$ cat config.mk
export PLATFORM = asap7
export DESIGN_NAME = xbar_feed_ctrl
export DESIGN_NICKNAME = d
export VERILOG_FILES = /design/src/rtl/xbar_feed_ctrl.sv
export SDC_FILE = /design/constraint.sdc
export NUM_CORES = 1
export LEC_CHECK = 0
export BUFFER_PORTS_ARGS = -buffer_cell BUFx2_ASAP7_75t_R
export CORE_UTILIZATION = 40
export CORNER = TC
export CTS_CLUSTER_DIAMETER = 10
export CTS_CLUSTER_SIZE = 40
export DETAILED_ROUTE_END_ITERATION = 10
export GPL_ROUTABILITY_DRIVEN = 1
export SLEW_MARGIN = 25
export SYNTH_ARGS = -nofsm -noshare
export SYNTH_HDL_FRONTEND = slang
export SYNTH_SLANG_ARGS = --single-unit
$ cat constraint.sdc
# times in ps, capacitances in fF
create_clock -name clk -period 820 [get_ports clk]
set_input_delay 0 -clock clk [delete_from_list [all_inputs] [get_ports clk]]
set_output_delay 0 -clock clk [all_outputs]
set_load 1 [all_outputs]
$ cat src/rtl/xbar_feed_ctrl.sv
// xbar_feed_ctrl: buffers input vectors and issues one stationary then N streaming vectors with mux selects to the xbar
// Optional feature macro: XBAR_FEED_STALL_EN (adds i_stall, which holds pops while high)
// Ports:
//   clk, rst (async active-low)
//   i_start, i_num_stream, i_stat_mux, i_stream_mux : sequence launch and captured configuration
//   i_wr_valid, i_wr_data, o_wr_ready              : vector FIFO write side
//   o_data_bus, o_mux_bus, o_valid                  : registered xbar feed, zero when nothing is issued
//   o_busy, o_done                                  : sequencer status
module xbar_feed_ctrl #(
  parameter int DATA_TYPE  = 16,
  parameter int NUM_PES    = 16,
  parameter int INPUT_BW   = 16,
  parameter int LOG2_PES   = 4,
  parameter int FIFO_DEPTH = 4,
  parameter int LOG2_DEPTH = 2,
  parameter int CNT_W      = 11
) (
  input  logic                         clk,
  input  logic                         rst,
`ifdef XBAR_FEED_STALL_EN
  input  logic                         i_stall,
`endif
  input  logic                         i_start,
  input  logic [CNT_W-1:0]             i_num_stream,
  input  logic [LOG2_PES*NUM_PES-1:0]  i_stat_mux,
  input  logic [LOG2_PES*NUM_PES-1:0]  i_stream_mux,
  input  logic                         i_wr_valid,
  input  logic [INPUT_BW*DATA_TYPE-1:0] i_wr_data,
  output logic                         o_wr_ready,
  output logic [INPUT_BW*DATA_TYPE-1:0] o_data_bus,
  output logic [LOG2_PES*NUM_PES-1:0]  o_mux_bus,
  output logic                         o_valid,
  output logic                         o_busy,
  output logic                         o_done
);
  localparam int DW = INPUT_BW * DATA_TYPE;
  localparam int MW = LOG2_PES * NUM_PES;
  typedef enum logic [1:0] {IDLE, STAT, STREAM, DONE} state_t;
  state_t state, state_nx;
  logic [DW-1:0] mem [FIFO_DEPTH];
  logic [LOG2_DEPTH-1:0] wr_ptr, rd_ptr;
  logic [LOG2_DEPTH:0] count;
  logic [CNT_W-1:0] remain;
  logic [MW-1:0] stat_mux, stream_mux;
  logic push, pop, stall;
`ifdef XBAR_FEED_STALL_EN
  assign stall = i_stall;
`else
  assign stall = 1'b0;
`endif
  assign o_wr_ready = count != (LOG2_DEPTH+1)'(FIFO_DEPTH);
  assign push = i_wr_valid && o_wr_ready;
  // count is checked before this cycle's push, so a freshly written vector is never popped in the same cycle
  assign pop = (state == STAT || state == STREAM) && count != '0 && !stall;
  assign o_busy = state != IDLE;
  always_comb begin
    state_nx = state;
    unique case (state)
      IDLE:    state_nx = i_start ? STAT : IDLE;
      STAT:    state_nx = pop ? (remain == '0 ? DONE : STREAM) : STAT;
      STREAM:  state_nx = pop && remain == CNT_W'(1) ? DONE : STREAM;
      DONE:    state_nx = IDLE;
    endcase
  end
  always_ff @(posedge clk)
    if (push) mem[wr_ptr] <= i_wr_data;
  always_ff @(posedge clk or negedge rst)
    if (!rst) begin
      state      <= IDLE;
      wr_ptr     <= '0;
      rd_ptr     <= '0;
      count      <= '0;
      remain     <= '0;
      stat_mux   <= '0;
      stream_mux <= '0;
      o_valid    <= 1'b0;
      o_data_bus <= '0;
      o_mux_bus  <= '0;
      o_done     <= 1'b0;
    end else begin
      state  <= state_nx;
      wr_ptr <= push ? wr_ptr + 1'b1 : wr_ptr;
      rd_ptr <= pop ? rd_ptr + 1'b1 : rd_ptr;
      count  <= count + (LOG2_DEPTH+1)'(push) - (LOG2_DEPTH+1)'(pop);
      if (state == IDLE && i_start) begin
        remain     <= i_num_stream;
        stat_mux   <= i_stat_mux;
        stream_mux <= i_stream_mux;
      end else if (state == STREAM && pop) begin
        remain <= remain - 1'b1;
      end
      o_valid    <= pop;
      o_data_bus <= pop ? mem[rd_ptr] : '0;
      o_mux_bus  <= pop ? (state == STAT ? stat_mux : stream_mux) : '0;
      // registered so the pulse lands the cycle after the last issued vector
      o_done     <= state == DONE;
    end
endmodule

# Word-level counts from Yosys, hierarchy flattened

Memories as Yosys holds them, arrays and structs flattened.
Cells that the tools add are included.

Register bits: 470
RAM bits: 1,024
Output and inout port bits: 324
Word-level logic and storage cells: 45
Memories: 1

Memories:

| name | depth | width | rd ports | clocked after Yosys merged registers in | wr ports | RTL line | RTL |
|---|---|---|---|---|---|---|---|
| mem  | 4     | 256   | 1        | 0                                       | 1        | 40       | `logic [DW-1:0] mem [FIFO_DEPTH];` |

Add/sub/neg operators: 5
Equal/unequal tests: 5
Mux-type cells: 12
Reductions and logical operators: 11

Operators with widths:

| kind                    | count |
|---|---|
| $mux W256               | 1 |
| $mux W64                | 2 |
| $mux W11                | 2 |
| $eq A11 B1 Y1 const B   | 1 |
| $logic_not A11 Y1       | 1 |
| $sub A11 B1 Y11 const B | 1 |
| $pmux W2 S4             | 1 |
| $logic_and A1 B1 Y1     | 5 |
| $mux W1                 | 5 |
| $add A2 B1 Y2 const B   | 2 |
| $eq A2 B2 Y1 const B    | 2 |
| $reduce_bool A2 Y1      | 2 |
| $add A3 B1 Y3           | 1 |
| $ne A3 B3 Y1 const B    | 1 |
| $reduce_bool A3 Y1      | 1 |
| $sub A3 B1 Y3           | 1 |
| $eq A2 B1 Y1 const B    | 1 |
| $logic_not A2 Y1        | 1 |
| $mux W2                 | 1 |
| $logic_or A1 B1 Y1      | 1 |

# Longest topological paths before layout

Gate-level depths: netlist (run 1).

Depth in word-level cells: 6
Gate-level depth with buffers: 9

# Least setup slack after synthesis (run 1)

No wires, ideal clock.

Kind: register -> register
Start: register count[1]
End: register count[2]
Arrival time: 316.5 ps
Path slack: 484.7 ps
Stages on the path, launching flop included: 9
Buffers on the path: 0
Path through: DFFASRHQNx1 NAND3x1 NAND2x1 INVx2 XNOR2x2 NOR2x1 FAx1 XNOR2x2 XNOR2x2

Cells in the longest elaborated chain, start to end: 4
Elaborated cells between the ends (all ways): 6
Classes of those cells: add/sub (2); eq/ne (1); reduce/logical (3)

Ends and longest elaborated chain:

| element                | RTL line | RTL |
|---|---|---|
| from (decl)            | 42       | `logic [LOG2_DEPTH:0] count;` |
| from (signal assigned) | 84       | `count <= count + (LOG2_DEPTH+1)'(push) - (LOG2_DEPTH+1)'(pop);` |
| $ne A3 B3 Y1           | 51       | `assign o_wr_ready = count != (LOG2_DEPTH+1)'(FIFO_DEPTH);` |
| $logic_and A1 B1 Y1    | 52       | `assign push = i_wr_valid && o_wr_ready;` |
| $add A3 B1 Y3          | 84       |  |
| $sub A3 B1 Y3 *        | 84       |  |

Mark *: on every way between the ends. The rest lies on a longest branch, timed or not.
A chain may end at the register's enable or synchronous reset.

# Worst setup path after layout (run 1)

Start: register count[1]
End: memory mem[3][217] (netlist name)

Cells in the longest elaborated chain, start to end: 4

Ends and longest elaborated chain:

| element                       | RTL line | RTL |
|---|---|---|
| $ne A3 B3 Y1                  | 51       |  |
| $logic_and A1 B1 Y1           | 52       |  |
| $mux W1                       | 66       | `if (push) mem[wr_ptr] <= i_wr_data;` |
| $mux W1 (implied by the code) | 66       |  |
| to (decl)                     | 40       |  |

Every way passes these cells.

==> out/metrics.yaml, run 1 <==
status: "finished, violations left"
violations: "slew limit"
vias_per_cell: 7.01
post_synth.cell_area_avg_um2: 0.131
maxCapViolCount: 0
dp_hpwl_um: 14200
clock_path_buffers: 3
slew_headroom: -0.188
diodes: 0
crit_fanout: 96
skew_ps: 14.9
period_share: 0.740
vias: 78900
netlist_area_um2: 956
required_ps: 912
numClockSinks: 1494
htree_levels: 3
cts_buffers: 80
placed_area_mm2: 0.00100
min_to: "mem[1][119]"
hold_start: "i_wr_data[119]"
grt_pass1_wl_um: 37700
cp-end-kind: "register"
synth-seq-cells: 1494
root_buffer: "BUFx16f"
synth_top_area_cell: "DFFHQNx1"
clock_latency_ps: 108
power_density_mw_per_mm2: 9210
synthTopCellsByArea: "DFFHQNx1 31%, DFFASRHQNx1 19%, AND3x1 9.4%"
layout_common_cells: "3358 x BUFx2, 1420 x INVx1, 1029 x AND3x1, 1024 x DFFHQNx1, 612 x AO21x1"
ys_seq_area_frac: 0.499
io_buffers: 722
grt_usage: 0.113
grt_overflow: 0
ant_nets: 0
final_common_cell: "BUFx2"
report.final.slew_viol_count: 72
num_rows: 180
clk_pin_slew_worst_paths_ps: 20
timing.fmax_mhz: 1650
cts_tree: "built"
start_kind: "register"
layout_min_cycle_time_ps: 607
m2_length_um: 9350
critPathKind: "register to register"
grt_max_degree: 168
fin_setup_tns_ps: 0
drive_gt1_frac: 0.472
vdd_drop_max_v: 0.00423
synth_warnings: 1
cts_setup_buffers: 0
die_w_um: 50.9
ff2ff_path_depth: 11
synth_cell_types: 38
fin_nets: 11100
wl_per_cell_um: 2.33
fp.dieH_um: 50.9
multiInputGateArea_um2: 363
whs_path_depth: 7
area_growth_pct: 31.2
r2r_slack_ps: 213
setup_viol: 0
netlist_instances: 7314
place_congestion: 0.543
register_area_um2: 477
dr_wl_m3_um: 13100
yosysTopAreaCellShare: 0.312
ios: 723
grt_pass1_vias: 68100
wl_um: 26300
min_path_type: "primary input to register"
drc: 0
fillCellCount: 11600
p_leak_nw: 1050
dr.first_iter.drc_count: 1912
hold_buffers: 1723
wl_m4_um: 3150
worstPathArrival_ps: 699
hold_violations: 0
r2r_start: "count[1]"
dieArea_mm2: 0.00259
rsz0062_at_grt: "no"
coreArea_mm2: 0.00237
stdcell_area_mm2: 0.00125
worstMarginPinSlew_ps: 380
initial_core_util: 0.403
first_pass_iters: 5
reg2reg_to: "mem[3][217]"
==> power breakdown <==
group	internal, W	switching (W)	leakage, nW
Combinational	0.00276	0.00258	665
Sequential	0.00372	0.000459	309
Clock	0.00108	0.000948	73.8
Total	0.00756	0.00399	1050
==> per-stage QoR <==
stage / setup slack, ps / hold slack (ps) / total power, W / std cells / utilization
floorplan: 485 / -21.2 / 0.00835 / 7783 / -
global placement: 341 / 7.22 / 0.00883 / 8443 / 0.421
detailed placement: 323 / 7.26 / 0.00890 / 8452 / 0.423
CTS: 298 / -82.6 / 0.0113 / 10300 / 0.498
global route: 211 / 0.181 / 0.0119 / 11300 / 0.529
finish: 213 / 6.82 / 0.0115 / 11300 / 0.529
==> area by class of cell <==
class	instances	area share
inverters	1425	0.0500
multi-input cells	3800	0.290
flip-flops and latches	1494	0.380
clock buffers	88	0.0284
repair buffers	3461	0.210
clock inverters	62	0.0145
tie cells	470	0.0164
well taps	451	0.0105
==> state kept, by name (all words and copies together), names as in the netlist <==
name and flops:
o_mux_bus 64, remain 11, rd_ptr 2, state 2, stat_mux 64, mem 1024
count 3, o_valid 1, wr_ptr 2, o_data_bus 256, o_done 1, stream_mux 64
==> synth_stat cells <==
library cell,instances
AND2x2,69
AND3x1,1029
AND4x1,8
AND5x1,5
AO21x1,612
AO21x2,541
AO221x1,1
AO32x1,1
AOI21x1,3
AOI221x1,1
BUFx12f,1
BUFx2,368
BUFx3,111
BUFx4f,2
BUFx6f,112
DFFASRHQNx1,470
DFFHQNx1,1024
FAx1,1
INVx1,1422
INVx2,2
INVx3,1
NAND2x1,587
NAND2x2,5
NAND3x1,1
NOR2x1,66
OA211x2,580
OA21x2,263
OA222x2,1
OA22x2,1
OA31x2,1
OAI22x1,1
OR2x2,4
OR3x1,5
OR5x1,1
TIEHIx1,1
XNOR2x1,1
XNOR2x2,9
XOR2x2,3
==> how the worst max path moves through the flow <==
| stage | from | endpoint | slack, ps | cells past startpoint |
|---|---|---|---|---|
| floorplan | count[1] | count[2] | 485 | 8 |
| global placement | count[1] | mem[3][0] | 341 | 6 |
| detailed placement | count[1] | mem[1][246] | 323 | 8 |
| CTS | count[1] | mem[3][23] | 298 | 10 |
| global route | count[1] | mem[3][217] | 211 | 11 |
| finish | count[1] | mem[3][217] | 213 | 11 |
==> cells by family after synthesis <==
kind of cell,share of synthesized area
other cells,0.0000458
buf+inv,0.121
compound gates,0.214
flops,0.499
fa+ha+maj,0.000214
xor+xnor,0.00220
simple gates,0.164
==> metal layers <==
layer / share of wire / up-vias / GRT usage
M1: - / 30000 / -
M2: 0.36 / 42900 / 0.261
M3: 0.50 / 5400 / 0.231
M4: 0.12 / 600 / 0.0320
M5: 0.025 / 4 / 0.0267
M6: 0.000038 / 0 / 0
M7: 0 / - / 0
==> worst max-delay path: stages (launching register included) <==
cell and delay [ps]:
DFFASRHQNx1 88, NAND2x2 19, OA211x2 60, BUFx3 49
BUFx10 39, BUFx24 29, BUFx24 49, BUFx24 28
AND3x1 53, BUFx2 20, AO21x1 22, BUFx2 20
Power figures use the tool's default switching activity.
==> run 2: changes to the inputs <==
==> constraint.sdc (replaced) <==
# times in ps, capacitances in fF
create_clock -name clk -period 592 [get_ports clk]
set_input_delay 0 -clock clk [delete_from_list [all_inputs] [get_ports clk]]
set_output_delay 0 -clock clk [all_outputs]
set_load 1 [all_outputs]
==> out/metrics.yaml, run 2 (same netlist as run 1, synthesis figures left out) <==
status: "finished, violations left"  # unchanged
violations: "slew limit"  # unchanged
crit_chain: "BUFx10 > BUFx24 > BUFx6f > AND3x1 > BUFx2 > AO21x1 > BUFx2"  # was NAND2x2 > OA211x2 > BUFx3 > BUFx10 > BUFx24 > BUFx24 > BUFx24 > AND3x1 > BUFx2 > AO21x1 > BUFx2
worstPathArrival_ps: 567  # was 699 ps
p_comb_frac: 0.461  # was 0.463
start_kind: "register"  # unchanged
numClockSinks: 1494  # unchanged
swShare: 0.344  # was 0.346
fin_hold_ws_ps: 4.25  # was 6.82 ps
power_frac_seq: 0.360  # was 0.362
crit_fanout: 106  # was 96
vias: 78500  # was 78900
placed_cells: 8469  # was 8452
setup_viol: 0  # unchanged
largest_reg_flops: 1024  # unchanged
final_cell_count_no_fill: 11200  # was 11300
cts_tree: "built"  # unchanged
clk_pin_slew_worst_paths_ps: 18  # was 20 ps
slew_headroom: -0.234  # was -0.188
vias_per_cell: 7.02  # was 7.01
cp-end-kind: "register"  # unchanged
grt_usage: 0.112  # was 0.113
critPathKind: "register to register"  # unchanged
dr_wl_m3_um: 12700  # was 13100 um
grt_pass1_vias: 67400  # was 68100
htree_levels: 3  # unchanged
vdd_drop_max_v: 0.00646  # was 0.00423 V
fin_setup_tns_ps: 0  # unchanged
grt_max_degree: 149  # was 168
placed_area_mm2: 0.00100  # about the same
largest_register: "mem"  # unchanged
drive_gt1_frac: 0.468  # was 0.472
ant_nets: 0  # unchanged
period_share: 0.815  # was 0.740
die_w_um: 50.9  # unchanged
wl_um: 26100  # was 26300 um
skew_ps: 14.1  # was 14.9 ps
power_density_mw_per_mm2: 12800  # was 9210 mW/mm2
m2_length_um: 9850  # was 9350 um
pwr-share-clk: 0.179  # was 0.175
initial_core_util: 0.403  # unchanged
layout_min_cycle_time_ps: 483  # was 607 ps
worstMarginPinSlew_ps: 395  # was 380 ps
clock_path_buffers: 3  # unchanged
final_common_cell: "BUFx2"  # unchanged
area_growth_pct: 30.9  # was 31.2%
wl_per_cell_um: 2.34  # was 2.33 um
stdcell_area_mm2: 0.00125  # about the same
rsz0062_at_grt: "no"  # unchanged
timing.fmax_mhz: 2070  # was 1650 MHz
switching_power_w: 0.00553  # was 0.00399 W
postLayoutCoreUtil: 0.527  # was 0.529
p_leak_nw: 1050  # about the same
clock_latency_ps: 105  # was 108 ps
dieArea_mm2: 0.00259  # unchanged
dr.first_iter.drc_count: 1863  # was 1912
report.final.slew_viol_count: 122  # was 72
place_congestion: 0.542  # was 0.543
cpMostUsedCell: "BUFx2"  # was BUFx24
fin_nets: 11100  # about the same
wl_m4_um: 2890  # was 3150 um
io_buffers: 722  # unchanged
hold_violations: 0  # unchanged
crit_path_top_delay_cell: "DFFASRHQNx1"  # unchanged
min_path_type: "primary input to register"  # unchanged
layout_common_cells: "3266 x BUFx2, 1420 x INVx1, 1029 x AND3x1, 1024 x DFFHQNx1, 612 x AO21x1"  # was 3358 x BUFx2, 1420 x INVx1, 1029 x AND3x1, 1024 x DFFHQNx1, 612 x AO21x1
p_int_w: 0.0105  # was 0.00756 W
top_regs: "mem: 1024 flops, o_data_bus: 256 flops"  # unchanged
grt_overflow: 0  # unchanged
cts_buffers: 79  # was 80
fp.dieH_um: 50.9  # unchanged
num_rows: 180  # unchanged
dp_hpwl_um: 14500  # was 14200 um
grt_pass1_wl_um: 37400  # was 37700 um
coreArea_mm2: 0.00237  # unchanged
ios: 723  # unchanged
cp_slowest_stage_delay_ps: 83  # was 88 ps
required_ps: 677  # was 912 ps
maxCapViolCount: 0  # unchanged
diodes: 0  # unchanged
root_buffer: "BUFx16f"  # unchanged
drc: 0  # unchanged
first_pass_iters: 4  # was 5
run 2: cell count changes in the layout (fill, tap and decap cells not counted), moves of 4 or more:
cell / change
BUFx6f: +11
BUFx2: -92
BUFx3: +9
BUFx24: +4
BUFx10: +5
run 2: path summary, 6_finish.rpt:
check | startpoint | endpoint | slack (ps) | cells after the start
max | wr_ptr[1] | mem[0][158] | 109 | 7
min | i_wr_data[48] | mem[3][48] | 4 | 6
min in group asynchronous | rst | o_data_bus[66] | 24 | 7
max in group asynchronous | rst | o_data_bus[197] | 368 | 9
max reg2reg | wr_ptr[1] | mem[0][158] | 109 | 7
min reg2reg | mem[2][34] | mem[2][34] | 65 | 2
run 2: what timing repair did:
action                     CTS  global route
hold buffers              1726           818
hold endpoints to repair  1505           515
resized for setup            0             0
setup buffers                0             0
run 2: power by group through the flow:
stage | logic, W | clock network, W | registers (W)
floorplan | 0.00575 | 0 | 0.00581
global placement | 0.00638 | 0 | 0.00589
global route | 0.00776 | 0.00298 | 0.00585
CTS | 0.00704 | 0.00290 | 0.00579
finish | 0.00741 | 0.00289 | 0.00578
detailed placement | 0.00645 | 0 | 0.00589
run 2: metal layers:
metal / track usage / up-vias / share of wire
M1: - / 29900 / -
M3: 0.226 / 5094 / 0.49
M5: 0.0242 / 4 / 0.024
M7: 0 / - / 0.00011
M6: 0 / 2 / 0
M2: 0.266 / 43000 / 0.38
M4: 0.0309 / 559 / 0.11
run 2: layout make-up:
class | instances | area [um2]
Clock buffer | 95 | 38.0
Clock inverter | 52 | 17.0
Fill cell | 11600 | 1120
Inverter | 1425 | 62.6
Multi-Input combinational cell | 3800 | 363
Sequential cell | 1494 | 477
Tap cell | 451 | 13.2
Tie cell | 470 | 20.6
Timing Repair Buffer | 3390 | 260
run 2: worst max-delay path: cells and delay by family (launching register included):
family	cells	cell delay [ps]
flops	1	83
buf+inv	5	193
compound gates	1	15
simple gates	1	55
run 2: metrics by stage:
stage / setup WS, ps / power, W
global placement: 139 / 0.0123
finish: 109 / 0.0161
floorplan: 257 / 0.0116
detailed placement: 174 / 0.0123
global route: 102 / 0.0166
CTS: 143 / 0.0157
==> run 3: changes to the inputs <==
==> constraint.sdc (replaced) <==
# times in ps, capacitances in fF
create_clock -name clk -period 460 [get_ports clk]
set_input_delay 0 -clock clk [delete_from_list [all_inputs] [get_ports clk]]
set_output_delay 0 -clock clk [all_outputs]
set_load 1 [all_outputs]
==> out/metrics.yaml, run 3 (same netlist as run 1, synthesis figures left out) <==
status: "complete, no violations"  # was finished, violations left
setup_viol: 0  # unchanged
wl_per_cell_um: 2.34  # about the same
htree_levels: 3  # unchanged
cts_tree: "built"  # unchanged
m2_length_um: 9710  # was 9850 um
timing.fmax_mhz: 2170  # was 2070 MHz
numClockSinks: 1494  # unchanged
dp_slack_ps: 77.4  # was 174 ps
top_regs: "mem: 1024 flops, o_data_bus: 256 flops"  # unchanged
largest_reg_flops: 1024  # unchanged
final_common_cell: "BUFx2"  # unchanged
required_ps: 547  # was 677 ps
clock_latency_ps: 106  # was 105 ps
area_growth_pct: 31.9  # was 30.9%
die_w_um: 50.9  # unchanged
drive_gt1_frac: 0.474  # was 0.468
cts_buffers: 85  # was 79
skew_ps: 15.7  # was 14.1 ps
crit_path_top_delay_cell: "DFFASRHQNx1"  # unchanged
dr.first_iter.drc_count: 1844  # was 1863
ant_nets: 0  # unchanged
clk_pin_slew_worst_paths_ps: 17  # was 18 ps
min_path_type: "primary input to register"  # unchanged
crit_chain: "BUFx6f > BUFx6f > BUFx24 > AND3x1 > BUFx2 > AO21x1 > BUFx2"  # was BUFx10 > BUFx24 > BUFx6f > AND3x1 > BUFx2 > AO21x1 > BUFx2
grt_pass1_wl_um: 37700  # was 37400 um
fin_ws_ps: 0.120  # was 109 ps
vdd_drop_max_v: 0.00726  # was 0.00646 V
rsz0062_at_grt: "no"  # unchanged
place_congestion: 0.549  # was 0.542
fin_nets: 11200  # was 11100
period_share: 1.00  # was 0.815
cp_top_family: "buffers and inverters"  # unchanged
fin_setup_tns_ps: 0  # unchanged
grt_max_degree: 149  # unchanged
cp_slowest_stage_delay_ps: 84  # was 83 ps
grt_pass1_vias: 67600  # was 67400
critPathKind: "register to register"  # unchanged
dieArea_mm2: 0.00259  # unchanged
slew_headroom: 0.0351  # was -0.234
largest_register: "mem"  # unchanged
io_buffers: 722  # unchanged
worstPathArrival_ps: 547  # was 567 ps
wl_um: 26500  # was 26100 um
vias_per_cell: 7.04  # was 7.02
coreArea_mm2: 0.00237  # unchanged
dp_hpwl_um: 14700  # was 14500 um
postLayoutCoreUtil: 0.531  # was 0.527
fp.dieH_um: 50.9  # unchanged
power_density_mw_per_mm2: 16500  # was 12800 mW/mm2
clock_path_buffers: 3  # unchanged
first_pass_iters: 5  # was 4
layout_common_cells: "3365 x BUFx2, 1420 x INVx1, 1029 x AND3x1, 1024 x DFFHQNx1, 612 x AO21x1"  # was 3266 x BUFx2, 1420 x INVx1, 1029 x AND3x1, 1024 x DFFHQNx1, 612 x AO21x1
start_kind: "register"  # unchanged
wl_m4_um: 3080  # was 2890 um
vias: 79600  # was 78500
grt_overflow: 0  # unchanged
grt_usage: 0.113  # was 0.112
dr_wl_m3_um: 13100  # was 12700 um
maxCapViolCount: 0  # unchanged
worst-path-buf-inv: 5  # unchanged
layout_min_cycle_time_ps: 460  # was 483 ps
diodes: 0  # unchanged
drc: 0  # unchanged
initial_core_util: 0.403  # unchanged
crit_fanout: 63  # was 106
hold_violations: 0  # unchanged
ios: 723  # unchanged
num_rows: 180  # unchanged
worstMarginPinSlew_ps: 309  # was 395 ps
report.final.slew_viol_count: 0  # was 122
root_buffer: "BUFx16f"  # unchanged
cp-end-kind: "register"  # unchanged
p_leak_nw: 1060  # was 1050 nW
## run 3: changes by cell type in the layout (fill, tap and decap cells not counted), moves of 4 or more
cell        delta
CKINVDCx16     +6
BUFx6f        +18
BUFx24        -14
CKINVDCx8      +4
CKINVDCx12     +5
BUFx3         +21
BUFx2         +99
BUFx16f        -5
## run 3: routing by layer
| layer | part of all wire | vias to the layer above | global-route usage |
|---|---|---|---|
| M3 | 0.49 | 5428 | 0.231 |
| M2 | 0.37 | 43500 | 0.269 |
| M1 | - | 30100 | - |
| M6 | 0.000075 | 0 | 0 |
| M7 | 0 | - | 0 |
| M5 | 0.023 | 2 | 0.0217 |
| M4 | 0.12 | 598 | 0.0300 |
## run 3: repair_timing
action / in CTS / in global routing
endpoints found under the hold margin: 1635 / 588
hold buffers: 1735 / 908
setup buffers: 0 / 0
## run 3: stage by stage
step           hold WS [ps]  total power [W]  cell area (um2)  instances
2_1_floorplan         -21.2           0.0149              976       7783
3_3_place_gp           10.7           0.0158             1010       8507
3_5_place_dp           10.2           0.0159             1010       8507
4_1_cts               -84.5           0.0204             1190      10400
5_1_grt             -0.0674           0.0215             1260      11300
6_report               5.62           0.0208             1260      11300
## run 3: final timing paths
check	startpoint	endpoint	slack (ps)	cells past startpoint
min in group asynchronous	rst	o_data_bus[52]	16	6
worst max-delay path	wr_ptr[1]	mem[0][8]	0.1	7
worst max register to register	wr_ptr[1]	mem[0][8]	0.1	7
worst min-delay path	i_wr_data[19]	mem[3][19]	6	7
worst min register to register	stat_mux[0]	o_mux_bus[0]	64	2
max in group asynchronous	rst	o_data_bus[164]	290	7
## run 3: final cells by class
class | instances | area (um2)
Sequential cell | 1494 | 477
Tap cell | 451 | 13.2
Tie cell | 470 | 20.6
Clock inverter | 68 | 22.9
Clock buffer | 91 | 37.3
Inverter | 1425 | 62.6
Fill cell | 11400 | 1110
Timing Repair Buffer | 3512 | 264
Multi-Input combinational cell | 3800 | 363
## run 3: where the power goes
| group | switching [W] | internal, W |
|---|---|---|
| sequential | 0.000810 | 0.00663 |
| combinational | 0.00465 | 0.00485 |
| clock | 0.00181 | 0.00205 |
| total | 0.00727 | 0.0135 |
## run 3: worst reg2reg max path: stages, from the launching register on
cell	delay [ps]
DFFASRHQNx1	84
BUFx6f	46
BUFx6f	68
BUFx24	70
AND3x1	125
BUFx2	19
AO21x1	14
BUFx2	18
